Note: the PDK is modified. The flow below ran on ASAP7 with modified .lib files, in which the cells' delays, pin capacitances and power were randomly rescaled. The results are therefore not those of the original ASAP7. The other PDK files (.lef, .gds, wire RC) are unchanged.

==> src/rtl/div_pkg.sv <==
// div_pkg: shared definitions for the repeated-subtraction divider.
//   div_state_e   : controller state encoding (3 bits, IDLE = 0)
//   DIV_WIDTH_DEF : default operand/result width
package div_pkg;

  localparam int DIV_WIDTH_DEF = 16;

  typedef enum logic [2:0] {
    IDLE = 3'd0,
    LDA  = 3'd1,
    LDB  = 3'd2,
    SUB  = 3'd3,
    DONE = 3'd4
  } div_state_e;

endpackage : div_pkg

==> src/rtl/div_datapath.sv <==
// div_datapath: registers and arithmetic for the repeated-subtraction divider.
// Holds the dividend/remainder, the divisor, the quotient counter and the
// divide-by-zero flag; all updates are commanded by the controller.
// Optional build macro: DIV_FASTSUB_EN (adds a double-step subtract path).
// Ports:
//   clk_i, rst_i   : clock, asynchronous active-high reset
//   data_i         : shared operand bus
//   load_a_i       : capture dividend into the remainder register
//   load_b_i       : capture divisor, clear quotient and dbz flag
//   step1_i        : rem -= divisor, quot += 1
//   step2_i        : rem -= 2*divisor, quot += 2 (DIV_FASTSUB_EN only)
//   set_dbz_i      : flag divide-by-zero, force quotient to all ones
//   quot_o, rem_o  : quotient / remainder registers
//   dbz_o          : divide-by-zero flag register
//   ge1_o          : rem >= divisor
//   ge2_o          : rem >= 2*divisor (DIV_FASTSUB_EN only)
//   dvz_o          : divisor == 0
module div_datapath #(
  parameter int WIDTH = 16
) (
  input  logic             clk_i,
  input  logic             rst_i,
  input  logic [WIDTH-1:0] data_i,
  input  logic             load_a_i,
  input  logic             load_b_i,
  input  logic             step1_i,
`ifdef DIV_FASTSUB_EN
  input  logic             step2_i,
  output logic             ge2_o,
`endif
  input  logic             set_dbz_i,
  output logic [WIDTH-1:0] quot_o,
  output logic [WIDTH-1:0] rem_o,
  output logic             dbz_o,
  output logic             ge1_o,
  output logic             dvz_o
);

  logic [WIDTH-1:0] rem_q, rem_d;
  logic [WIDTH-1:0] div_q, div_d;
  logic [WIDTH-1:0] quot_q, quot_d;
  logic             dbz_q, dbz_d;

  assign ge1_o = (rem_q >= div_q);
  assign dvz_o = (div_q == '0);

`ifdef DIV_FASTSUB_EN
  // Doubled divisor kept one bit wider so the compare never sees a wrapped value.
  logic [WIDTH:0] dbl_div;
  assign dbl_div = {div_q, 1'b0};
  assign ge2_o   = ({1'b0, rem_q} >= dbl_div);
`endif

  always_comb begin
    rem_d  = rem_q;
    div_d  = div_q;
    quot_d = quot_q;
    dbz_d  = dbz_q;
    if (load_a_i) begin
      rem_d = data_i;
    end
    if (load_b_i) begin
      div_d  = data_i;
      quot_d = '0;
      dbz_d  = 1'b0;
    end
    if (set_dbz_i) begin
      dbz_d  = 1'b1;
      quot_d = '1;
    end
    if (step1_i) begin
      rem_d  = rem_q - div_q;
      quot_d = quot_q + WIDTH'(1);
    end
`ifdef DIV_FASTSUB_EN
    // Only asserted when rem >= 2*divisor, so the low WIDTH bits suffice.
    if (step2_i) begin
      rem_d  = rem_q - dbl_div[WIDTH-1:0];
      quot_d = quot_q + WIDTH'(2);
    end
`endif
  end

  always_ff @(posedge clk_i or posedge rst_i) begin
    if (rst_i) begin
      rem_q  <= '0;
      div_q  <= '0;
      quot_q <= '0;
      dbz_q  <= 1'b0;
    end else begin
      rem_q  <= rem_d;
      div_q  <= div_d;
      quot_q <= quot_d;
      dbz_q  <= dbz_d;
    end
  end

  assign quot_o = quot_q;
  assign rem_o  = rem_q;
  assign dbz_o  = dbz_q;

endmodule : div_datapath

==> src/rtl/div_repsub.sv <==
// div_repsub: sequential unsigned divider by repeated subtraction.
// Operands arrive on data_in on the two cycles after start is sampled
// (dividend, then divisor). Quotient, remainder and the divide-by-zero
// flag are held while done is high.
// Optional build macro: DIV_FASTSUB_EN (subtract twice the divisor when
// possible, roughly halving the iteration count; results unchanged).
// Ports:
//   clk, rst  : clock, asynchronous active-high reset
//   start     : begin an operation (honoured only in IDLE or DONE)
//   data_in   : operand bus
//   quot, rem : quotient / remainder, valid while done
//   done      : high in DONE
//   busy      : high in LDA, LDB, SUB
//   dbz       : divide-by-zero flag, valid while done
module div_repsub
  import div_pkg::*;
#(
  parameter int WIDTH = DIV_WIDTH_DEF
) (
  input  logic             clk,
  input  logic             rst,
  input  logic             start,
  input  logic [WIDTH-1:0] data_in,
  output logic [WIDTH-1:0] quot,
  output logic [WIDTH-1:0] rem,
  output logic             done,
  output logic             busy,
  output logic             dbz
);

  div_state_e state_q, state_d;

  logic load_a, load_b, step1, set_dbz;
  logic ge1, dvz;
`ifdef DIV_FASTSUB_EN
  logic step2, ge2;
`endif

  div_datapath #(.WIDTH(WIDTH)) u_datapath (
    .clk_i     (clk),
    .rst_i     (rst),
    .data_i    (data_in),
    .load_a_i  (load_a),
    .load_b_i  (load_b),
    .step1_i   (step1),
`ifdef DIV_FASTSUB_EN
    .step2_i   (step2),
    .ge2_o     (ge2),
`endif
    .set_dbz_i (set_dbz),
    .quot_o    (quot),
    .rem_o     (rem),
    .dbz_o     (dbz),
    .ge1_o     (ge1),
    .dvz_o     (dvz)
  );

  // State register
  always_ff @(posedge clk or posedge rst) begin
    if (rst) begin
      state_q <= IDLE;
    end else begin
      state_q <= state_d;
    end
  end

  // Next-state logic
  always_comb begin
    state_d = state_q;
    case (state_q)
      IDLE:    if (start) state_d = LDA;
      LDA:     state_d = LDB;
      LDB:     state_d = SUB;
      SUB: begin
        // A zero divisor exits at once; otherwise iterate while rem >= divisor.
        if (dvz || !ge1) state_d = DONE;
      end
      DONE:    if (start) state_d = LDA;
      default: state_d = IDLE;
    endcase
  end

  // Output / datapath-control decode
  always_comb begin
    load_a  = (state_q == LDA);
    load_b  = (state_q == LDB);
    set_dbz = (state_q == SUB) && dvz;
`ifdef DIV_FASTSUB_EN
    // ge2 implies ge1 whenever the divisor is nonzero, so the two steps
    // are mutually exclusive.
    step2   = (state_q == SUB) && !dvz && ge2;
    step1   = (state_q == SUB) && !dvz && ge1 && !ge2;
`else
    step1   = (state_q == SUB) && !dvz && ge1;
`endif
    done    = (state_q == DONE);
    busy    = (state_q == LDA) || (state_q == LDB) || (state_q == SUB);
  end

endmodule : div_repsub

==> config.mk <==
export PLATFORM = asap7
export DESIGN_NAME = div_repsub
export DESIGN_NICKNAME = d
export VERILOG_FILES = /design/src/rtl/div_pkg.sv /design/src/rtl/div_datapath.sv /design/src/rtl/div_repsub.sv
export SDC_FILE = /design/constraint.sdc
export NUM_CORES = 1
export LEC_CHECK = 0
export BUFFER_PORTS_ARGS = -buffer_cell BUFx4_ASAP7_75t_R
export CORE_MARGIN = 2.5
export CORE_UTILIZATION = 30
export CORNER = TC
export DETAILED_ROUTE_END_ITERATION = 8
export REMOVE_ABC_BUFFERS = 1
export SLEW_MARGIN = 20
export SYNTH_ARGS = -nofsm -noshare
export SYNTH_HDL_FRONTEND = slang
export SYNTH_HIERARCHICAL = 1
export SYNTH_MINIMUM_KEEP_SIZE = 0
export SYNTH_SLANG_ARGS = --single-unit
export TC_NLDM_LIB_FILES = /design/modified/asap7sc7p5t_AO_RVT_TT_nldm_211120.lib /design/modified/asap7sc7p5t_INVBUF_RVT_TT_nldm_220122.lib /design/modified/asap7sc7p5t_OA_RVT_TT_nldm_211120.lib /design/modified/asap7sc7p5t_SIMPLE_RVT_TT_nldm_211120.lib /design/modified/asap7sc7p5t_SEQ_RVT_TT_nldm_220123.lib
export TNS_END_PERCENT = 1
==> constraint.sdc <==
# times in ps, capacitances in fF
create_clock -name clk -period 860 [get_ports clk]
set_clock_uncertainty 5 [all_clocks]
set_input_delay 86 -clock clk [delete_from_list [all_inputs] [get_ports clk]]
set_output_delay 86 -clock clk [all_outputs]
set_load 5 [all_outputs]
==> asap7_excerpts/config.mk <==
# Some lines of asap7/config.mk
# The design's config.mk overrides what is set with ?=.
export DONT_USE_CELLS          = *x1p*_ASAP7* *xp*_ASAP7*
export DONT_USE_CELLS          += SDF* ICG*
export IO_PLACER_H             ?= M4
export IO_PLACER_V             ?= M5
export PLACE_DENSITY ?= 0.60
export MIN_ROUTING_LAYER       ?= M2
export MIN_CLK_ROUTING_LAYER   ?= M4
export MAX_ROUTING_LAYER       ?= M7
==> asap7_excerpts/tech.lef <==
# Some lines of asap7/lef/asap7_tech_1x_201209.lef
LAYER M1
  TYPE ROUTING ;
  DIRECTION VERTICAL ;
  PITCH 0.036 ;
  WIDTH 0.018 ;
END M1
LAYER M2
  TYPE ROUTING ;
  DIRECTION HORIZONTAL ;
  WIDTH 0.018 ;
  PITCH 0.045 0.036 ;
END M2
LAYER M3
  TYPE ROUTING ;
  DIRECTION VERTICAL ;
  PITCH 0.036 ;
  WIDTH 0.018 ;
END M3
LAYER M4
  TYPE ROUTING ;
  DIRECTION HORIZONTAL ;
  PITCH 0.048 ;
  WIDTH 0.024 ;
END M4
LAYER M5
  TYPE ROUTING ;
  DIRECTION VERTICAL ;
  PITCH 0.048 ;
  WIDTH 0.024 ;
END M5
LAYER M6
  TYPE ROUTING ;
  DIRECTION HORIZONTAL ;
  PITCH 0.064 ;
  WIDTH 0.032 ;
END M6
LAYER M7
  TYPE ROUTING ;
  DIRECTION VERTICAL ;
  PITCH 0.064 ;
  WIDTH 0.032 ;
  TYPE ROUTING ;
  DIRECTION VERTICAL ;
END M7
# Some lines of asap7/lef/asap7sc7p5t_28_R_1x_220121a.lef
SITE asap7sc7p5t
  CLASS CORE ;
  SIZE 0.054 BY 0.270 ;
END asap7sc7p5t
==> asap7_excerpts/setRC.tcl <==
# Some lines of asap7/setRC.tcl
# kohm/um and fF/um, for estimates until the routed wires are extracted.
set_layer_rc -layer M2 -resistance 4.62311E-02 -capacitance 1.84542E-01
set_layer_rc -layer M3 -resistance 3.63251E-02 -capacitance 1.53955E-01
set_layer_rc -layer M4 -resistance 2.03083E-02 -capacitance 1.89434E-01
set_layer_rc -layer M5 -resistance 1.93005E-02 -capacitance 1.71593E-01
set_layer_rc -layer M6 -resistance 1.18619E-02 -capacitance 1.76146E-01
set_layer_rc -layer M7 -resistance 1.25311E-02 -capacitance 1.47030E-01
set_wire_rc -signal -resistance 3.23151E-02 -capacitance 1.73323E-01
set_wire_rc -clock -resistance 5.13971E-02 -capacitance 1.44549E-01
==> asap7_excerpts/modified/cells.lib <==
/* modified .lib: these are not the original PDK's values */
/* Excerpt of the modified library that the flow read. It holds, for a selection of cell families,
   the type with the most instances after synthesis of run 1. It also covers part of the worst setup
   path after synthesis of run 1. Delay tables are given for some arcs of that path, cut to the rows
   and columns near its slews and loads. Where several tables fit an arc's edges, the slowest sets
   its delay; tables that set no delay on this path are left out. The other tables are samples, cut
   to their first index points. All files have the units and conditions of the first. Other cells,
   attributes and tables are omitted. */
/* /design/modified/asap7sc7p5t_AO_RVT_TT_nldm_211120.lib (modified) */
library (asap7sc7p5t_AO_RVT_TT_nldm_211120) {
  delay_model : table_lookup;
  capacitive_load_unit (1,ff);
  leakage_power_unit : "1pW";
  time_unit : "1ps";
  voltage_unit : "1V";
  input_threshold_pct_fall : 50;
  input_threshold_pct_rise : 50;
  nom_voltage : 0.7;
  output_threshold_pct_fall : 50;
  output_threshold_pct_rise : 50;
  slew_lower_threshold_pct_fall : 10;
  slew_lower_threshold_pct_rise : 10;
  slew_upper_threshold_pct_fall : 90;
  slew_upper_threshold_pct_rise : 90;
  lu_table_template (delay_template_7x7_x1) {
    variable_1 : input_net_transition;
    variable_2 : total_output_net_capacitance;
  }
  power_lut_template (power_template_7x7_x1) {
    variable_1 : input_transition_time;
    variable_2 : total_output_net_capacitance;
  }
  cell (AO21x1_ASAP7_75t_R) {
    area : 0.08748;
    leakage_power () {
      value : 139.533;
    }
    pin (Y) {
      direction : output;
      function : "(A1 * A2) + (B)";
      max_capacitance : 46.08;
      internal_power () {
        related_pin : "B";
        when : "(!A1 * !A2)";
        rise_power (power_template_7x7_x1) {
          index_1 ("5, 10, 20");
          index_2 ("0.72, 1.44, 2.88");
          values ( \
            "0.0727718, 0.0756907, 0.0780804", \
            "0.0697766, 0.0725306, 0.0750082", \
            "0.0668419, 0.069163, 0.0722894" \
          );
        }
      }
    }
    pin (A1) {
      direction : input;
      capacitance : 0.656109;
      rise_capacitance : 0.656109;
      fall_capacitance : 0.646025;
    }
    pin (A2) {
      direction : input;
      capacitance : 0.672624;
      rise_capacitance : 0.672624;
      fall_capacitance : 0.67214;
    }
    pin (B) {
      direction : input;
      capacitance : 0.67347;
      rise_capacitance : 0.666122;
      fall_capacitance : 0.67347;
    }
  }
  cell (AO32x1_ASAP7_75t_R) {
    area : 0.11664;
    pin (Y) {
      direction : output;
      function : "(A1 * A2 * A3) + (B1 * B2)";
      max_capacitance : 46.08;
      timing () {
        related_pin : "A2";
        timing_sense : positive_unate;
        timing_type : combinational;
        when : "(A1 * A3 * B1 * !B2)";
        cell_fall (delay_template_7x7_x1) {
          index_1 ("5, 10, 20");
          index_2 ("0.72, 1.44");
          values ( \
            "31.5384, 35.3908", \
            "33.0694, 36.92", \
            "35.9871, 39.8533" \
          );
        }
      }
    }
    pin (A1) {
      direction : input;
      capacitance : 0.592831;
      rise_capacitance : 0.588243;
      fall_capacitance : 0.592831;
    }
    pin (A2) {
      direction : input;
      capacitance : 0.491909;
      rise_capacitance : 0.491909;
      fall_capacitance : 0.487555;
    }
    pin (A3) {
      direction : input;
      capacitance : 0.549086;
      rise_capacitance : 0.549086;
      fall_capacitance : 0.54404;
    }
    pin (B1) {
      direction : input;
      capacitance : 0.5228;
      rise_capacitance : 0.5228;
      fall_capacitance : 0.522784;
    }
    pin (B2) {
      direction : input;
      capacitance : 0.473337;
      rise_capacitance : 0.473337;
      fall_capacitance : 0.466659;
    }
  }
}
/* /design/modified/asap7sc7p5t_INVBUF_RVT_TT_nldm_220122.lib (modified) */
library (asap7sc7p5t_INVBUF_RVT_TT_nldm_211120) {
  lu_table_template (delay_template_7x7_x1) {
    variable_1 : input_net_transition;
    variable_2 : total_output_net_capacitance;
  }
  cell (BUFx2_ASAP7_75t_R) {
    area : 0.0729;
    leakage_power () {
      value : 231.924;
    }
    pin (Y) {
      direction : output;
      function : "A";
      max_capacitance : 92.16;
    }
    pin (A) {
      direction : input;
      capacitance : 0.764019;
      rise_capacitance : 0.764019;
      fall_capacitance : 0.763949;
    }
  }
  cell (BUFx3_ASAP7_75t_R) {
    area : 0.08748;
    pin (Y) {
      direction : output;
      function : "A";
      max_capacitance : 92.16;
      timing () {
        related_pin : "A";
        timing_sense : positive_unate;
        timing_type : combinational;
        cell_fall (delay_template_7x7_x1) {
          index_1 ("10, 20");
          index_2 ("1.44, 2.88, 5.76");
          values ( \
            "33.3659, 37.4308, 44.269", \
            "40.081, 44.1102, 50.9105" \
          );
        }
      }
    }
    pin (A) {
      direction : input;
      capacitance : 0.900314;
      rise_capacitance : 0.900314;
      fall_capacitance : 0.900279;
    }
  }
  cell (INVx1_ASAP7_75t_R) {
    area : 0.04374;
    leakage_power () {
      value : 42.9734;
    }
    pin (Y) {
      direction : output;
      function : "!A";
      max_capacitance : 46.08;
      timing () {
        related_pin : "A";
        timing_sense : negative_unate;
        timing_type : combinational;
        cell_rise (delay_template_7x7_x1) {
          index_1 ("20, 40, 80");
          index_2 ("1.44, 2.88, 5.76");
          values ( \
            "19.6965, 27.3023, 41.8702", \
            "26.7012, 36.4246, 51.5509", \
            "36.2791, 49.9755, 70.0723" \
          );
        }
      }
    }
    pin (A) {
      direction : input;
      capacitance : 0.650924;
      rise_capacitance : 0.650924;
      fall_capacitance : 0.650629;
    }
  }
}
/* /design/modified/asap7sc7p5t_OA_RVT_TT_nldm_211120.lib (modified) */
library (asap7sc7p5t_OA_RVT_TT_nldm_211120) {
  lu_table_template (delay_template_7x7_x1) {
    variable_1 : input_net_transition;
    variable_2 : total_output_net_capacitance;
  }
  cell (OA211x2_ASAP7_75t_R) {
    area : 0.11664;
    pin (Y) {
      direction : output;
      function : "(A1 * B * C) + (A2 * B * C)";
      max_capacitance : 92.16;
      timing () {
        related_pin : "B";
        timing_sense : positive_unate;
        timing_type : combinational;
        when : "(A1 * A2 * C)";
        cell_fall (delay_template_7x7_x1) {
          index_1 ("20, 40");
          index_2 ("1.44, 2.88, 5.76");
          values ( \
            "47.3602, 52.1076, 59.6991", \
            "56.3188, 61.0034, 68.655" \
          );
        }
      }
    }
    pin (A1) {
      direction : input;
      capacitance : 0.507616;
      rise_capacitance : 0.502448;
      fall_capacitance : 0.507616;
    }
    pin (A2) {
      direction : input;
      capacitance : 0.537584;
      rise_capacitance : 0.537317;
      fall_capacitance : 0.537584;
    }
    pin (B) {
      direction : input;
      capacitance : 0.409564;
      rise_capacitance : 0.409564;
      fall_capacitance : 0.403051;
    }
    pin (C) {
      direction : input;
      capacitance : 0.420632;
      rise_capacitance : 0.420632;
      fall_capacitance : 0.41169;
    }
  }
  cell (OA21x2_ASAP7_75t_R) {
    area : 0.10206;
    leakage_power () {
      value : 149.37;
    }
    pin (Y) {
      direction : output;
      function : "(A1 * B) + (A2 * B)";
      max_capacitance : 92.16;
    }
    pin (A1) {
      direction : input;
      capacitance : 0.576871;
      rise_capacitance : 0.569031;
      fall_capacitance : 0.576871;
    }
    pin (A2) {
      direction : input;
      capacitance : 0.608287;
      rise_capacitance : 0.607281;
      fall_capacitance : 0.608287;
    }
    pin (B) {
      direction : input;
      capacitance : 0.59556;
      rise_capacitance : 0.59556;
      fall_capacitance : 0.587715;
    }
  }
}
/* /design/modified/asap7sc7p5t_SIMPLE_RVT_TT_nldm_211120.lib (modified) */
library (asap7sc7p5t_SIMPLE_RVT_TT_nldm_211120) {
  lu_table_template (delay_template_7x7_x1) {
    variable_1 : input_net_transition;
    variable_2 : total_output_net_capacitance;
  }
  power_lut_template (power_template_7x7_x1) {
    variable_1 : input_transition_time;
    variable_2 : total_output_net_capacitance;
  }
  cell (AND2x2_ASAP7_75t_R) {
    area : 0.08748;
    leakage_power () {
      value : 190.228;
    }
    pin (Y) {
      direction : output;
      function : "(A * B)";
      max_capacitance : 92.16;
    }
    pin (A) {
      direction : input;
      capacitance : 0.613824;
      rise_capacitance : 0.613824;
      fall_capacitance : 0.597031;
    }
    pin (B) {
      direction : input;
      capacitance : 0.668429;
      rise_capacitance : 0.668052;
      fall_capacitance : 0.668429;
    }
  }
  cell (AND4x1_ASAP7_75t_R) {
    area : 0.10206;
    pin (Y) {
      direction : output;
      function : "(A * B * C * D)";
      max_capacitance : 46.08;
      timing () {
        related_pin : "D";
        timing_sense : positive_unate;
        timing_type : combinational;
        cell_fall (delay_template_7x7_x1) {
          index_1 ("20, 40");
          index_2 ("2.88, 5.76");
          values ( \
            "52.403, 69.5349", \
            "63.3695, 80.5261" \
          );
        }
      }
    }
    pin (A) {
      direction : input;
      capacitance : 0.755167;
      rise_capacitance : 0.753698;
      fall_capacitance : 0.755167;
    }
    pin (B) {
      direction : input;
      capacitance : 0.701702;
      rise_capacitance : 0.701702;
      fall_capacitance : 0.687285;
    }
    pin (C) {
      direction : input;
      capacitance : 0.697616;
      rise_capacitance : 0.697616;
      fall_capacitance : 0.680834;
    }
    pin (D) {
      direction : input;
      capacitance : 0.721079;
      rise_capacitance : 0.721079;
      fall_capacitance : 0.704599;
    }
  }
  cell (MAJx2_ASAP7_75t_R) {
    area : 0.13122;
    leakage_power () {
      value : 310.693;
    }
    pin (Y) {
      direction : output;
      function : "(A * B) + (A * C) + (B * C)";
      max_capacitance : 92.16;
      timing () {
        related_pin : "C";
        timing_sense : positive_unate;
        timing_type : combinational;
        when : "(!A * B)";
        cell_fall (delay_template_7x7_x1) {
          index_1 ("10, 20, 40, 80");
          index_2 ("1.44, 2.88");
          values ( \
            "51.1348, 57.4639", \
            "56.2589, 62.5896", \
            "65.5428, 71.8534", \
            "79.4612, 86.0641" \
          );
        }
      }
    }
    pin (A) {
      direction : input;
      capacitance : 0.663356;
      rise_capacitance : 0.662952;
      fall_capacitance : 0.663356;
    }
    pin (B) {
      direction : input;
      capacitance : 1.25176;
      rise_capacitance : 1.24183;
      fall_capacitance : 1.25176;
    }
    pin (C) {
      direction : input;
      capacitance : 1.0645;
      rise_capacitance : 1.0645;
      fall_capacitance : 1.06358;
    }
  }
  cell (NAND2x1_ASAP7_75t_R) {
    area : 0.08748;
    leakage_power () {
      value : 81.1996;
    }
    pin (Y) {
      direction : output;
      function : "(!A) + (!B)";
      max_capacitance : 46.08;
      timing () {
        related_pin : "A";
        timing_sense : negative_unate;
        timing_type : combinational;
        cell_rise (delay_template_7x7_x1) {
          index_1 ("5, 10");
          index_2 ("0.72, 1.44");
          values ( \
            "18.2637, 23.4807", \
            "21.2828, 26.671" \
          );
        }
      }
      internal_power () {
        related_pin : "B";
        rise_power (power_template_7x7_x1) {
          index_1 ("5, 10, 20");
          index_2 ("0.72, 1.44");
          values ( \
            "0.222979, 0.231849", \
            "0.214207, 0.221157", \
            "0.205529, 0.210817" \
          );
        }
      }
    }
    pin (A) {
      direction : input;
      capacitance : 0.970379;
      rise_capacitance : 0.970379;
      fall_capacitance : 0.934892;
    }
    pin (B) {
      direction : input;
      capacitance : 0.970524;
      rise_capacitance : 0.969066;
      fall_capacitance : 0.970524;
    }
  }
  cell (NOR2x1_ASAP7_75t_R) {
    area : 0.08748;
    leakage_power () {
      value : 72.2153;
    }
    pin (Y) {
      direction : output;
      function : "(!A * !B)";
      max_capacitance : 46.08;
      timing () {
        related_pin : "B";
        timing_sense : negative_unate;
        timing_type : combinational;
        cell_rise (delay_template_7x7_x1) {
          index_1 ("20, 40, 80");
          index_2 ("1.44, 2.88");
          values ( \
            "19.3067, 26.3801", \
            "24.905, 33.9899", \
            "32.1568, 44.287" \
          );
        }
      }
    }
    pin (A) {
      direction : input;
      capacitance : 1.28174;
      rise_capacitance : 1.23359;
      fall_capacitance : 1.28174;
    }
    pin (B) {
      direction : input;
      capacitance : 1.30199;
      rise_capacitance : 1.30199;
      fall_capacitance : 1.29883;
    }
  }
  cell (OR3x1_ASAP7_75t_R) {
    area : 0.08748;
    leakage_power () {
      value : 124.471;
    }
    pin (Y) {
      direction : output;
      function : "(A) + (B) + (C)";
      max_capacitance : 46.08;
      timing () {
        related_pin : "A";
        timing_sense : positive_unate;
        timing_type : combinational;
        cell_rise (delay_template_7x7_x1) {
          index_1 ("5, 10");
          index_2 ("0.72, 1.44, 2.88");
          values ( \
            "18.0944, 22.2564, 30.1658", \
            "20.3733, 24.5275, 32.4493" \
          );
        }
      }
    }
    pin (A) {
      direction : input;
      capacitance : 0.804452;
      rise_capacitance : 0.804452;
      fall_capacitance : 0.8016;
    }
    pin (B) {
      direction : input;
      capacitance : 0.752164;
      rise_capacitance : 0.73677;
      fall_capacitance : 0.752164;
    }
    pin (C) {
      direction : input;
      capacitance : 0.752553;
      rise_capacitance : 0.735723;
      fall_capacitance : 0.752553;
    }
  }
  cell (TIEHIx1_ASAP7_75t_R) {
    area : 0.04374;
    leakage_power () {
      value : 1.40293;
    }
    pin (H) {
      direction : output;
      function : "1";
    }
  }
  cell (XNOR2x2_ASAP7_75t_R) {
    area : 0.16038;
    leakage_power () {
      value : 229.441;
    }
    pin (Y) {
      direction : output;
      function : "(A * B) + (!A * !B)";
      max_capacitance : 92.16;
      timing () {
        related_pin : "A";
        timing_sense : positive_unate;
        timing_type : combinational;
        when : "B";
        cell_rise (delay_template_7x7_x1) {
          index_1 ("5, 10, 20");
          index_2 ("1.44, 2.88");
          values ( \
            "24.1316, 28.2042", \
            "25.404, 29.476", \
            "27.8814, 31.9399" \
          );
        }
      }
    }
    pin (A) {
      direction : input;
      capacitance : 1.00183;
      rise_capacitance : 0.997445;
      fall_capacitance : 1.00183;
    }
    pin (B) {
      direction : input;
      capacitance : 0.968558;
      rise_capacitance : 0.968558;
      fall_capacitance : 0.860843;
    }
  }
}
/* /design/modified/asap7sc7p5t_SEQ_RVT_TT_nldm_220123.lib (modified) */
library (asap7sc7p5t_SEQ_RVT_TT_nldm_220123) {
  lu_table_template (delay_template_7x7) {
    variable_1 : input_net_transition;
    variable_2 : total_output_net_capacitance;
  }
  power_lut_template (passive_power_template_7x1) {
    variable_1 : input_transition_time;
  }
  cell (DFFASRHQNx1_ASAP7_75t_R) {
    area : 0.37908;
    leakage_power () {
      value : 311.639;
    }
    pin (QN) {
      direction : output;
      function : "IQN";
      max_capacitance : 46.08;
      timing () {
        related_pin : "CLK";
        timing_sense : non_unate;
        timing_type : rising_edge;
        cell_rise (delay_template_7x7) {
          index_1 ("5, 10");
          index_2 ("0.72, 1.44");
          values ( \
            "69.749, 76.8027", \
            "72.0946, 79.146" \
          );
        }
      }
    }
    pin (CLK) {
      direction : input;
      capacitance : 0.449012;
      rise_capacitance : 0.449012;
      fall_capacitance : 0.447263;
      internal_power () {
        when : "(!D * !RESETN * !SETN * !QN)";
        rise_power (passive_power_template_7x1) {
          index_1 ("5, 10, 20");
          values ( \
            "0.309736, 0.306365, 0.300704" \
          );
        }
      }
    }
    pin (D) {
      direction : input;
      capacitance : 0.544829;
      rise_capacitance : 0.544829;
      fall_capacitance : 0.541992;
    }
    pin (RESETN) {
      direction : input;
      capacitance : 0.717596;
      rise_capacitance : 0.717596;
      fall_capacitance : 0.715204;
    }
    pin (SETN) {
      direction : input;
      capacitance : 1.04707;
      rise_capacitance : 1.04492;
      fall_capacitance : 1.04707;
    }
    ff (IQN,IQNN) {
      clear : "!SETN";
      clocked_on : "CLK";
      next_state : "!D";
      preset : "!RESETN";
    }
  }
}
(results with the modified .lib)
# The excerpt's cells in the synthesized netlist of run 1
[synth_cell_usage]
columns = ["cell_type", "count", "total_area_um2"]
rows = [
  ["INVx1", 56, 2.449],
  ["DFFASRHQNx1", 52, 19.712],
  ["AO21x1", 41, 3.587],
  ["NAND2x1", 37, 3.237],
  ["AND2x2", 30, 2.624],
  ["OA21x2", 25, 2.552],
  ["OR3x1", 20, 1.750],
  ["XNOR2x2", 19, 3.047],
  ["OA211x2", 18, 2.100],
  ["BUFx2", 14, 1.021],
  ["NOR2x1", 11, 0.962],
  ["AO32x1", 7, 0.816],
  ["AND4x1", 7, 0.714],
  ["MAJx2", 5, 0.656],
  ["BUFx3", 3, 0.262],
  ["TIEHIx1", 2, 0.087],
  ["other types (25)", 84, 10.541],
  ["total", 431, 56.118],
]

# Slew, load and delay along the worst setup path after synthesis of run 1
# OpenSTA, ideal clock, no wires.
[synth_path_start]
kind = "register -> register"
launch_clk_at_ps = 0.0
[synth_arcs]
columns = ["cell_type", "pins", "edge_in_out", "in_slew_ps", "load_cap_fF", "cell_delay_ps"]
rows = [
  ["DFFASRHQNx1", "CLK -> QN", "rise -> rise", 0.0, 0.65, 66.7],
  ["INVx1", "A -> Y", "rise -> fall", 25.0, 7.50, 45.4],
  ["NOR2x1", "B -> Y", "fall -> rise", 68.5, 2.29, 36.7],
  ["FAx1", "CI -> CON", "rise -> fall", 46.1, 1.92, 60.6],
  ["MAJx2", "C -> Y", "fall -> fall", 77.8, 1.47, 78.8],
  ["OA211x2", "B -> Y", "fall -> fall", 25.5, 1.24, 49.2],
  ["OA211x2", "A2 -> Y", "fall -> fall", 18.0, 0.90, 39.8],
  ["BUFx3", "A -> Y", "fall -> fall", 16.2, 5.41, 47.6],
  ["AO21x1", "A1 -> Y", "fall -> fall", 30.5, 1.48, 34.5],
  ["AO32x1", "A2 -> Y", "fall -> fall", 17.1, 1.06, 37.0],
  ["MAJx2", "C -> Y", "fall -> fall", 16.0, 1.24, 53.4],
  ["AND2x2", "A -> Y", "fall -> fall", 24.7, 1.85, 50.1],
  ["AND4x1", "D -> Y", "fall -> fall", 20.8, 5.73, 69.8],
  ["INVx1", "A -> Y", "fall -> rise", 75.7, 1.50, 35.8],
  ["BUFx2", "A -> Y", "rise -> rise", 41.5, 8.26, 77.2],
  ["AND2x2", "B -> Y", "rise -> rise", 73.0, 2.55, 67.7],
  ["BUFx2", "A -> Y", "rise -> rise", 32.7, 6.24, 65.6],
  ["AO221x1", "C -> Y", "rise -> rise", 57.0, 0.54, 35.0],
]
[synth_path_end]
arrival_ps = 950.9
t_required_ps = 822.0
setup_slack_ps = -128.9

(results with the modified .lib)
==> summary.md, run 1 <==
| Metric | Value |
|---|---|
| Hold Path Class | `in2reg` |
| CTS root buf | `BUFx4` |
| Crit-path max FO | `5` |
| RSZ-0062 raised after global routing | `yes` |
| Vias in the first global route | `~4200` |
| Failing checks | `negative setup slack` |
| Clock buffer depth | `2` |
| Synth warn | `33` |
| Synth cell types | `slightly above 40` |
| Seq pwr share | `0.250` |
| Slew Limit Fails | `0` |
| Worst-Margin Slew | `227 ps` |
| Max_cap viols | `0` |
| Clock latency on the worst-skew pair | `124 ps` |
| Worst EP required | `just under 1000 ps` |
| Starting Density | `0.312` |
| Final Hold Fails | `0` |
| Reg clk slew, reported paths | `around 55 ps` |
| Adder-cell share of the synthesized area | `0.0153` |
| CTS tree | `built` |
| Async set-reset flop share out of synthesis | `1.00` |
| Drt drc | `0` |
| Ports | `54` |
| 1st-pass router iterations | `4` |
| Remaining global-route overflow | `0` |
| Largest cells by area after synthesis | `DFFASRHQNx1 (35%), AO21x1 (6.4%), NAND2x1 (5.8%)` |
| Diodes inserted | `0` |
| PortBufs | `53` |
| Top cell by count, worst path | `OA211x2` |
| Post-DR vias/cell | `6.74` |
| Min-delay src | `data_in[4]` |
| Final nets | `roughly 600` |
| Die height | `around 19 µm` |
| H-tree lvl count | `2` |
| Routed wire per std cell | `between 2 and 2.5 µm` |
| Comb pwr share | `0.695` |
| Worst hold slack | `23.5 ps` |
| Xor/xnor share of the synthesized area | `0.0657` |
| Period utilization | `1.00` |
| Hpwl dp | `about 1100 µm` |
| CP Capture Type | `flop` |
| Setup slack after layout | `-0.873 ps` |
| Final setup fails | `1` |
| Peak VDD IR | `between 0.0015 and 0.002 V` |
| Die ar. | `349 µm²` |
| Worst EP arrival | `a little under 1000 ps` |
| Row count | `49` |
| Placed cell areas | `between 60 and 70 µm²` |
| Top-area cell type share of the netlist area | `0.351` |
| Commonest non-fill, non-tap cells in the layout | `BUFx4 (58), DFFASRHQNx1 (52), TIEHIx1 (52)` |
| First DRT Iteration DRCs | `~170` |
| Cell taking the most area after synthesis | `DFFASRHQNx1` |
| Commonest non-fill, non-tap cell in the layout | `BUFx4` |
| Slew margin rel. | `0.292` |
| Outcome | `finished, violations left` |
| Share of cells above drive strength 1 | `0.416` |
| Power Density | `~9100 nW/µm²` |
| FF-to-FF setup slack | `-0.9 ps` |
| Area growth, synth to finish | `24.7%` |
| First-pass GRT wire length | `about 2200 µm` |
| Hold Path Depth | `4` |
| R2R Path Start | `u_datapath/rem_o[0]` |
| CTS Buf Count | `5` |
| Tmin final | `between 800 and 900 ps` |
| Worst setup path category | `reg2reg` |
| Largest net degree at the start of global routing | `33` |
| Total global-route track usage | `0.0477` |
| Fmax | `between 1000 and 1500 MHz` |
| Part of the Yosys area used for sequential elements | `0.351` |
| Core Box Area | `~180 µm²` |
| Cell area after synthesis | `between 50 and 60 µm²` |
| Avg Cell Area, Syn | `between 0.1 and 0.15 µm²` |
| Post-synthesis simple-gate area fraction | `0.225` |
| Number of vias in the routed layout | `~4500` |
| Leak | `0.0664 µW` |
| Hold Crit Endpoint | `u_datapath/div_q[4]` |
| Mapped Cells | `431` |
| Final setup TNS | `-0.873 ps` |
| Int Pwr | `between 300 and 400 µW` |
| Crit path launch | `u_datapath/rem_o[0]` |
| Psw | `slightly above 300 µW` |
| RR Endpoint | `u_datapath/rem_o[15]` |
| CP Launch Type | `flop` |
| Top FF cell, synth | `DFFASRHQNx1` |
| CP Cell Sequence | `INVx2 -> NOR2x2 -> FAx1 -> MAJx2 -> OA211x2 -> OA211x2 -> AO21x1 -> AO32x1 -> MAJx2 -> AND2x4 -> AND4x2 -> BUFx6f -> AND3x1 -> INVx1 -> AO32x1 -> OA211x2 -> OA211x2` |
| Reg2reg path depth | `17` |
| Post-Route WL | `around 1400 µm` |
| Power share of the clock group | `0.056` |
| CP max stage delay | `a little under 100 ps` |
| Combinational family with the most area after synthesis | `compound AO/OA/AOI/OAI gates` |
| FF+latch count, synth | `between 50 and 60` |
| Die width | `18.7 µm` |
| Count of clock tree sinks | `52` |
| Slowest CP cell | `DFFASRHQNx1` |
| Sw Ratio | `0.488` |
| Number of fillers in the final layout | `between 900 and 1000` |
| RD Place Congestion | `0.561` |
| Post-synthesis compound-gate area fraction | `0.273` |
| Final instance area | `roughly 70 µm²` |
| Remaining antenna violation count after routing | `0` |
[how the worst max path moves through the flow]
stage,depth (start not counted),to
CTS,17,u_datapath/rem_o[15]
floorplan,15,u_datapath/quot_o[10]
finish,17,u_datapath/rem_o[15]
detailed placement,16,u_datapath/rem_o[9]
global route,17,u_datapath/rem_o[15]
global placement,16,u_datapath/rem_o[9]
[worst max-delay path: cells and delay by family, from the launching register on]
| family | cells | cell delay [ps] |
|---|---|---|
| compound gates | 7 | 255 |
| fa+ha+maj | 3 | 196 |
| buf+inv | 3 | 102 |
| flops | 1 | 98 |
| simple gates | 4 | 204 |
[through the flow]
stage | worst slack, ps | total power (µW) | std cells | util
6_report | -0.873 | 639 | 663 | 0.389
4_1_cts | -7.52 | 639 | 661 | 0.387
3_3_place_gp | -6.86 | 589 | 632 | 0.372
3_5_place_dp | -23.8 | 593 | 632 | 0.372
2_1_floorplan | -575 | 514 | 464 | -
5_1_grt | -27.3 | 667 | 663 | 0.389
[repair_timing]
item,in CTS,in global routing
endpoints found under the setup margin,22,20
hold buffers,17,1
setup buffers,4,1
pin swaps,3,5
gates cloned,0,0
resized for setup,9,4
hold endpoints to repair,39,1
[power by group through the flow]
stage          combinational (µW)  clock, µW  sequential, µW
2_1_floorplan                 353          0             160
3_3_place_gp                  427          0             162
3_5_place_dp                  430          0             162
4_1_cts                       442       36.5             160
5_1_grt                       466       38.8             163
6_report                      444       35.5             160
[per-layer routing]
metal,GRT usage,share of wire,vias up,wire length (µm)
M5,0.0111,0.023,0,31
M1,-,-,1710,-
M6,0,0,0,0
M2,0.107,0.41,2502,557
M7,0,0,-,0
M3,0.0962,0.49,219,672
M4,0.0171,0.081,39,111
[area by class of cell]
class                   instances  area, µm²  share of cell area
clock buffers                   5      0.510             0.00729
tie cells                      52       2.27              0.0325
well taps                      98       2.86              0.0409
flip-flops and latches         52       19.7               0.282
multi-input cells             302       32.7               0.468
clock inverters                 3      0.262             0.00375
repair buffers                 93       8.97               0.128
inverters                      58       2.65              0.0379
[kinds of logic after synthesis]
kind of cell    Yosys count
simple gates            138
compound gates          135
buf+inv                  75
flops                    52
xor+xnor                 23
fa+ha+maj                 6
other cells               2
[sequential cells by signal, indices dropped and copies added (netlist names)]
| register | cells |
|---|---|
| u_datapath/dbz_o | 1 |
| state_q | 3 |
| u_datapath/div_q | 16 |
| u_datapath/quot_o | 16 |
| u_datapath/rem_o | 16 |
[cells in the mapped netlist, types with 7 or more instances]
cell         count
AND2x2          30
AND3x1          12
AND4x1           7
AO21x1          41
AO221x1         16
AO32x1           7
BUFx2           14
DFFASRHQNx1     52
INVx1           56
NAND2x1         37
NOR2x1          11
OA211x2         18
OA21x2          25
OAI21x1          9
OR2x2           10
OR3x1           20
XNOR2x2         19
Note: power is estimated with default switching activity, not from simulation.
==> inputs of run 2 (changes only) <==
==> constraint.sdc (replaced) <==
# times in ps, capacitances in fF
create_clock -name clk -period 860 [get_ports clk]
set_clock_uncertainty 5 [all_clocks]
set_input_delay 215 -clock clk [delete_from_list [all_inputs] [get_ports clk]]
set_output_delay 215 -clock clk [all_outputs]
set_load 5 [all_outputs]
(results with the modified .lib)
==> run 2 against run 1 <==
  * The flow still finishes with violations (negative setup slack)
  * Cell count shrank 2.7%
  * First-iteration DRC count shrank 7.9%
  * Sequential share of layout area grew 0.54 points
  * Sequential cell count is the same
  * Highest routed layer unchanged
==> summary.md, run 2 (synthesis results as in run 1) <==
| Metric | Value |
|---|---|
| Number of vias in the routed layout | `4369` |
| Tmin final | `between 800 and 900 ps` |
| Hpwl dp | `between 1000 and 1500 µm` |
| Peak VDD IR | `~0.0018 V` |
| Inst Count DP | `about 630` |
| M3 Track Usage GR | `0.0961` |
| Slew Limit Fails | `0` |
| Post-Route WL | `~1400 µm` |
| Multi-input gate area | `32.7 µm²` |
| Drt drc | `0` |
| Die height | `roughly 19 µm` |
| Worst hold slack | `between 90 and 100 ps` |
| Slew margin rel. | `0.291` |
| Final Hold Fails | `0` |
| Commonest non-fill, non-tap cell in the layout | `BUFx4` |
| Die width | `approximately 19 µm` |
| RSZ-0062 raised after global routing | `yes` |
| CTS Buf Count | `5` |
| Hold Path Class | `reg2reg` |
| Fmax | `approximately 1200 MHz` |
| Failing checks | `negative setup slack` |
| Leak | `around 0.064 µW` |
| Crit-path max FO | `5` |
| Reg clk slew, reported paths | `56 ps` |
| Row count | `49` |
| H-tree lvl count | `2` |
| Number of fillers in the final layout | `just over 900` |
| Clock latency on the worst-skew pair | `~120 ps` |
| Die ar. | `roughly 350 µm²` |
| Finished Layout Cells | `about 650` |
| 1st-pass router iterations | `4` |
| WL M2 | `about 550 µm` |
| GRT M2 Usage | `0.106` |
| Worst setup path category | `reg2reg` |
| Diodes inserted | `0` |
| Commonest non-fill, non-tap cells in the layout | `BUFx4 (58), DFFASRHQNx1 (52), TIEHIx1 (52)` |
| Count of clock tree sinks | `between 50 and 60` |
| Largest net degree at the start of global routing | `33` |
| Final nets | `566` |
| Max_cap viols | `0` |
| Grt M4 use | `0.0187` |
| Final instance area | `68.6 µm²` |
| Final Power | `around 640 µW` |
| First DRT Iteration DRCs | `152` |
| WL M4 | `117 µm` |
| Starting Density | `0.312` |
| First-pass GRT wire length | `around 2200 µm` |
| Core Box Area | `approximately 180 µm²` |
| Setup slack after layout | `-2.97 ps` |
| Register area | `between 15 and 20 µm²` |
| Ports | `54` |
| Share of cells above drive strength 1 | `0.397` |
| Final setup fails | `1` |
| Total global-route track usage | `0.0477` |
| Clock buffer depth | `2` |
| Routed wire per std cell | `2.13 µm` |
| Remaining antenna violation count after routing | `0` |
| Outcome | `finished, violations left` |
| CP Capture Type | `flop` |
| RD Place Congestion | `approximately 0.56` |
| PortBufs | `53` |
| Placed cell areas | `approximately 67 µm²` |
| Remaining global-route overflow | `0` |
| CTS tree | `built` |
| Area growth, synth to finish | `22.3%` |
| Wire length on M3 | `676 µm` |
| CTS root buf | `BUFx4` |
| Period utilization | `1.00` |
| Post-DR vias/cell | `roughly 6.8` |
| Power Density | `around 9300 nW/µm²` |
| Worst-Margin Slew | `roughly 230 ps` |
| Vias in the first global route | `4110` |
| Busiest layer in global routing | `M2` |
| Worst EP arrival | `around 980 ps` |
| Hold buffers post-CTS | `0` |
| Worst EP required | `roughly 1000 ps` |
| CP Launch Type | `flop` |
[run 2: changes by cell type in the layout (fill, tap and decap cells not counted)]
cell and change:
BUFx2 -18
[run 2: through the flow]
stage | setup TNS [ps] | utilization | setup WS (ps)
global route | -157 | 0.381 | -27.3
CTS | -7.52 | 0.380 | -7.52
global placement | -6.86 | 0.372 | -6.86
detailed placement | -75.3 | 0.372 | -23.8
floorplan | -16695 | - | -575
finish | -2.97 | 0.381 | -2.97
[run 2: area by class of cell]
type                            count  area share
Sequential cell                    52       0.287
Multi-Input combinational cell    302       0.477
Clock buffer                        5     0.00743
Inverter                           58      0.0387
Tap cell                           98      0.0416
Clock inverter                      3     0.00382
Tie cell                           52      0.0331
Timing Repair Buffer               75       0.112
[run 2: what timing repair did]
item / 4_1_cts / 5_1_grt
gates cloned: 0 / 0
resized for setup: 9 / 4
setup buffers: 4 / 1
setup endpoints to repair: 22 / 20
pin swaps: 3 / 5
[run 2: path summary, 6_finish.rpt]
kind	end	slack [ps]	cells after the start	from
max	u_datapath/rem_o[15]	-3	17	u_datapath/rem_o[0]
min	u_datapath/dbz_o	93	2	u_datapath/dbz_o
max reg2reg	u_datapath/rem_o[15]	-3	17	u_datapath/rem_o[0]
min reg2reg	u_datapath/dbz_o	93	2	u_datapath/dbz_o
max in group asynchronous	u_datapath/div_q[8]	560	3	rst
min in group asynchronous	state_q[0]	100	2	rst
[run 2: per-layer routing]
layer | vias to the layer above | share of wire
M6 | 0 | 0
M1 | 1674 | -
M7 | - | 0
M3 | 211 | 0.49
M2 | 2445 | 0.40
M4 | 39 | 0.085
M5 | 0 | 0.021
[run 2: worst max-delay path, stage by stage, from the launching register on]
cell,delay (ps)
DFFASRHQNx1,98
INVx2,28
NOR2x2,21
FAx1,70
MAJx2,75
OA211x2,38
OA211x2,37
AO21x1,27
AO32x1,33
MAJx2,52
AND2x4,43
AND4x2,89
BUFx6f,61
AND3x1,51
INVx1,13
AO32x1,34
OA211x2,43
OA211x2,43
[run 2: power breakdown]
group          total [µW]  internal [µW]  switching, µW
Clock                35.6           9.78           25.8
Sequential            160            120           39.9
Combinational         442            197            245
Total                 637            326            311
==> inputs of run 3 (changes only) <==
--- a/config.mk
+++ b/config.mk
@@ -5,12 +5,13 @@
 export SDC_FILE = /design/constraint.sdc
 export NUM_CORES = 1
 export LEC_CHECK = 0
-export BUFFER_PORTS_ARGS = -buffer_cell BUFx4_ASAP7_75t_R
+export BUFFER_PORTS_ARGS = -buffer_cell BUFx2_ASAP7_75t_R
 export CORE_MARGIN = 2.5
 export CORE_UTILIZATION = 30
 export CORNER = TC
 export DETAILED_ROUTE_END_ITERATION = 8
 export REMOVE_ABC_BUFFERS = 1
+export SETUP_SLACK_MARGIN = 40.0
 export SLEW_MARGIN = 20
 export SYNTH_ARGS = -nofsm -noshare
 export SYNTH_HDL_FRONTEND = slang
==> constraint.sdc (replaced) <==
# times in ps, capacitances in fF
create_clock -name clk -period 940 [get_ports clk]
set_clock_uncertainty 5 [all_clocks]
set_input_delay 235 -clock clk [delete_from_list [all_inputs] [get_ports clk]]
set_output_delay 235 -clock clk [all_outputs]
set_load 5 [all_outputs]
(results with the modified .lib)
==> run 3 against run 2 <==
  * The run now ends clean
  * Register-to-register slack better by 41 ps
  * Sequential share of layout area up 1.1 points
  * Worst hold slack worse by 3.1 ps
  * Cell count down 1.4%
  * Routed wire length down 1.0%
  * Clock power down 8.1%
  * Via count about the same
  * Count of clock-buffer cells in the layout up 1
  * Critical endpoint unchanged
  * Largest power group unchanged
==> summary.md, run 3 (synthesis results as in run 1) <==
| Metric | Value |
|---|---|
| Final Hold Fails | `0` |
| RD Place Congestion | `about 0.56` |
| Peak VDD IR | `around 0.0015 V` |
| CTS Buf Count | `5` |
| CP Launch Type | `flop` |
| Crit-path max FO | `4` |
| Ports | `54` |
| Starting Density | `0.312` |
| Wire length on M3 | `641 µm` |
| Remaining global-route overflow | `0` |
| Die width | `around 19 µm` |
| Final Core Density | `0.368` |
| RSZ-0062 raised after global routing | `yes` |
| Worst EP required | `~1100 ps` |
| First-pass GRT wire length | `2090 µm` |
| Die height | `~19 µm` |
| Core Box Area | `around 180 µm²` |
| Largest net degree at the start of global routing | `35` |
| Final Power | `roughly 570 µW` |
| Hpwl dp | `~1000 µm` |
| Share of cells above drive strength 1 | `0.387` |
| Finished Layout Cells | `636` |
| Hold Path Class | `reg2reg` |
| Clock latency on the worst-skew pair | `between 100 and 150 ps` |
| Drt drc | `0` |
| Setup slack after layout | `approximately 38 ps` |
| Worst-Margin Slew | `225 ps` |
| WL M2 | `roughly 550 µm` |
| CTS root buf | `BUFx4` |
| 1st-pass router iterations | `4` |
| Clock buffer depth | `2` |
| CP Capture Type | `flop` |
| Worst Path Buf+Inv | `3` |
| Worst EP arrival | `between 1000 and 1500 ps` |
| Die ar. | `between 300 and 400 µm²` |
| CP max stage delay | `between 90 and 100 ps` |
| H-tree lvl count | `2` |
| Cell family with most CP delay | `compound AO/OA/AOI/OAI gates` |
| Commonest non-fill, non-tap cell in the layout | `BUFx2` |
| Placed cell areas | `approximately 65 µm²` |
| Remaining antenna violation count after routing | `0` |
| Number of fillers in the final layout | `910` |
| PortBufs | `53` |
| WL M4 | `roughly 120 µm` |
| Post-Route WL | `1360 µm` |
| Slew Limit Fails | `0` |
| Area growth, synth to finish | `17.9%` |
| Tmin final | `902 ps` |
| Commonest non-fill, non-tap cells in the layout | `BUFx2 (53), INVx1 (52), DFFASRHQNx1 (52), TIEHIx1 (52), AO21x1 (41)` |
| Slew margin rel. | `0.298` |
| Reg clk slew, reported paths | `53 ps` |
| Number of vias in the routed layout | `between 4000 and 5000` |
| Leak | `approximately 0.056 µW` |
| Outcome | `complete, no violations` |
| Post-DR vias/cell | `around 6.9` |
| Final instance area | `approximately 66 µm²` |
| Row count | `49` |
| Total global-route track usage | `0.0461` |
| Top cell by count, worst path | `OA211x2` |
| CTS tree | `built` |
| Dpl ws | `between 20 and 30 ps` |
| Slowest CP cell | `DFFASRHQNx1` |
| Worst setup path category | `reg2reg` |
| Vias in the first global route | `between 3000 and 4000` |
| Routed wire per std cell | `between 2 and 2.5 µm` |
| Final setup fails | `0` |
| First DRT Iteration DRCs | `~140` |
| Count of clock tree sinks | `52` |
| Max_cap viols | `0` |
| Diodes inserted | `0` |
| Power Density | `8590 nW/µm²` |
| Final nets | `557` |
| CP Cell Sequence | `INVx2 -> NOR2x2 -> FAx1 -> MAJx2 -> OA211x2 -> OA211x2 -> AO21x1 -> AO32x1 -> MAJx2 -> AND2x4 -> AND4x2 -> BUFx10 -> AND3x1 -> INVx1 -> AO32x1 -> OA211x2 -> OA211x2` |
| Inst Count DP | `roughly 620` |
| Period utilization | `0.959` |
| Fmax | `1110 MHz` |
[run 3: what timing repair did]
action                                  CTS  global route
hold buffers                              0             0
cloned                                    0             1
endpoints found under the setup margin   10            21
pin swaps                                 0             2
gates resized for setup                   0            10
setup buffers                             0             3
[run 3: power breakdown]
part	internal, µW	total [µW]	switching [µW]
combinational	166	388	222
clock	9.75	32.7	23.0
sequential	110	148	37.9
[run 3: worst min-delay path, cell delays in order, from the launching register on]
cell,delay (ps)
DFFASRHQNx1,84
INVx1,17
AO21x1,26
[run 3: per-layer routing]
metal | part of all wire | global-route usage
M2 | 0.41 | 0.103
M3 | 0.47 | 0.0906
M4 | 0.091 | 0.0196
M5 | 0.030 | 0.0104
M6 | 0 | 0
M7 | 0 | 0
[run 3: metrics by stage]
stage / setup TNS [ps] / hold slack [ps]
after floorplan: -14135 / 99.6
after global placement: 0 / 91.3
after detailed placement: 0 / 91.2
after CTS: 0 / 90.5
after global routing: 0 / 94.2
final: 0 / 89.8
[run 3: cell type report]
class | instances | area [µm²] | area share
clock buffers | 6 | 0.598 | 0.00903
repair buffers | 66 | 5.25 | 0.0793
inverters | 58 | 2.64 | 0.0399
tie cells | 52 | 2.27 | 0.0344
well taps | 98 | 2.86 | 0.0432
flip-flops and latches | 52 | 19.7 | 0.298
clock inverters | 2 | 0.175 | 0.00264
multi-input cells | 302 | 32.7 | 0.494
[run 3: path summary, 6_finish.rpt]
| path | from | endpoint | slack, ps | cells after the start |
|---|---|---|---|---|
| hold reg to reg | u_datapath/dbz_o | u_datapath/dbz_o | 90 | 2 |
| min in group asynchronous | rst | state_q[0] | 111 | 2 |
| setup reg to reg | u_datapath/rem_o[0] | u_datapath/rem_o[15] | 38 | 17 |
| setup / recovery | u_datapath/rem_o[0] | u_datapath/rem_o[15] | 38 | 17 |
| max in group asynchronous | rst | u_datapath/rem_o[10] | 638 | 3 |
| hold / removal | u_datapath/dbz_o | u_datapath/dbz_o | 90 | 2 |
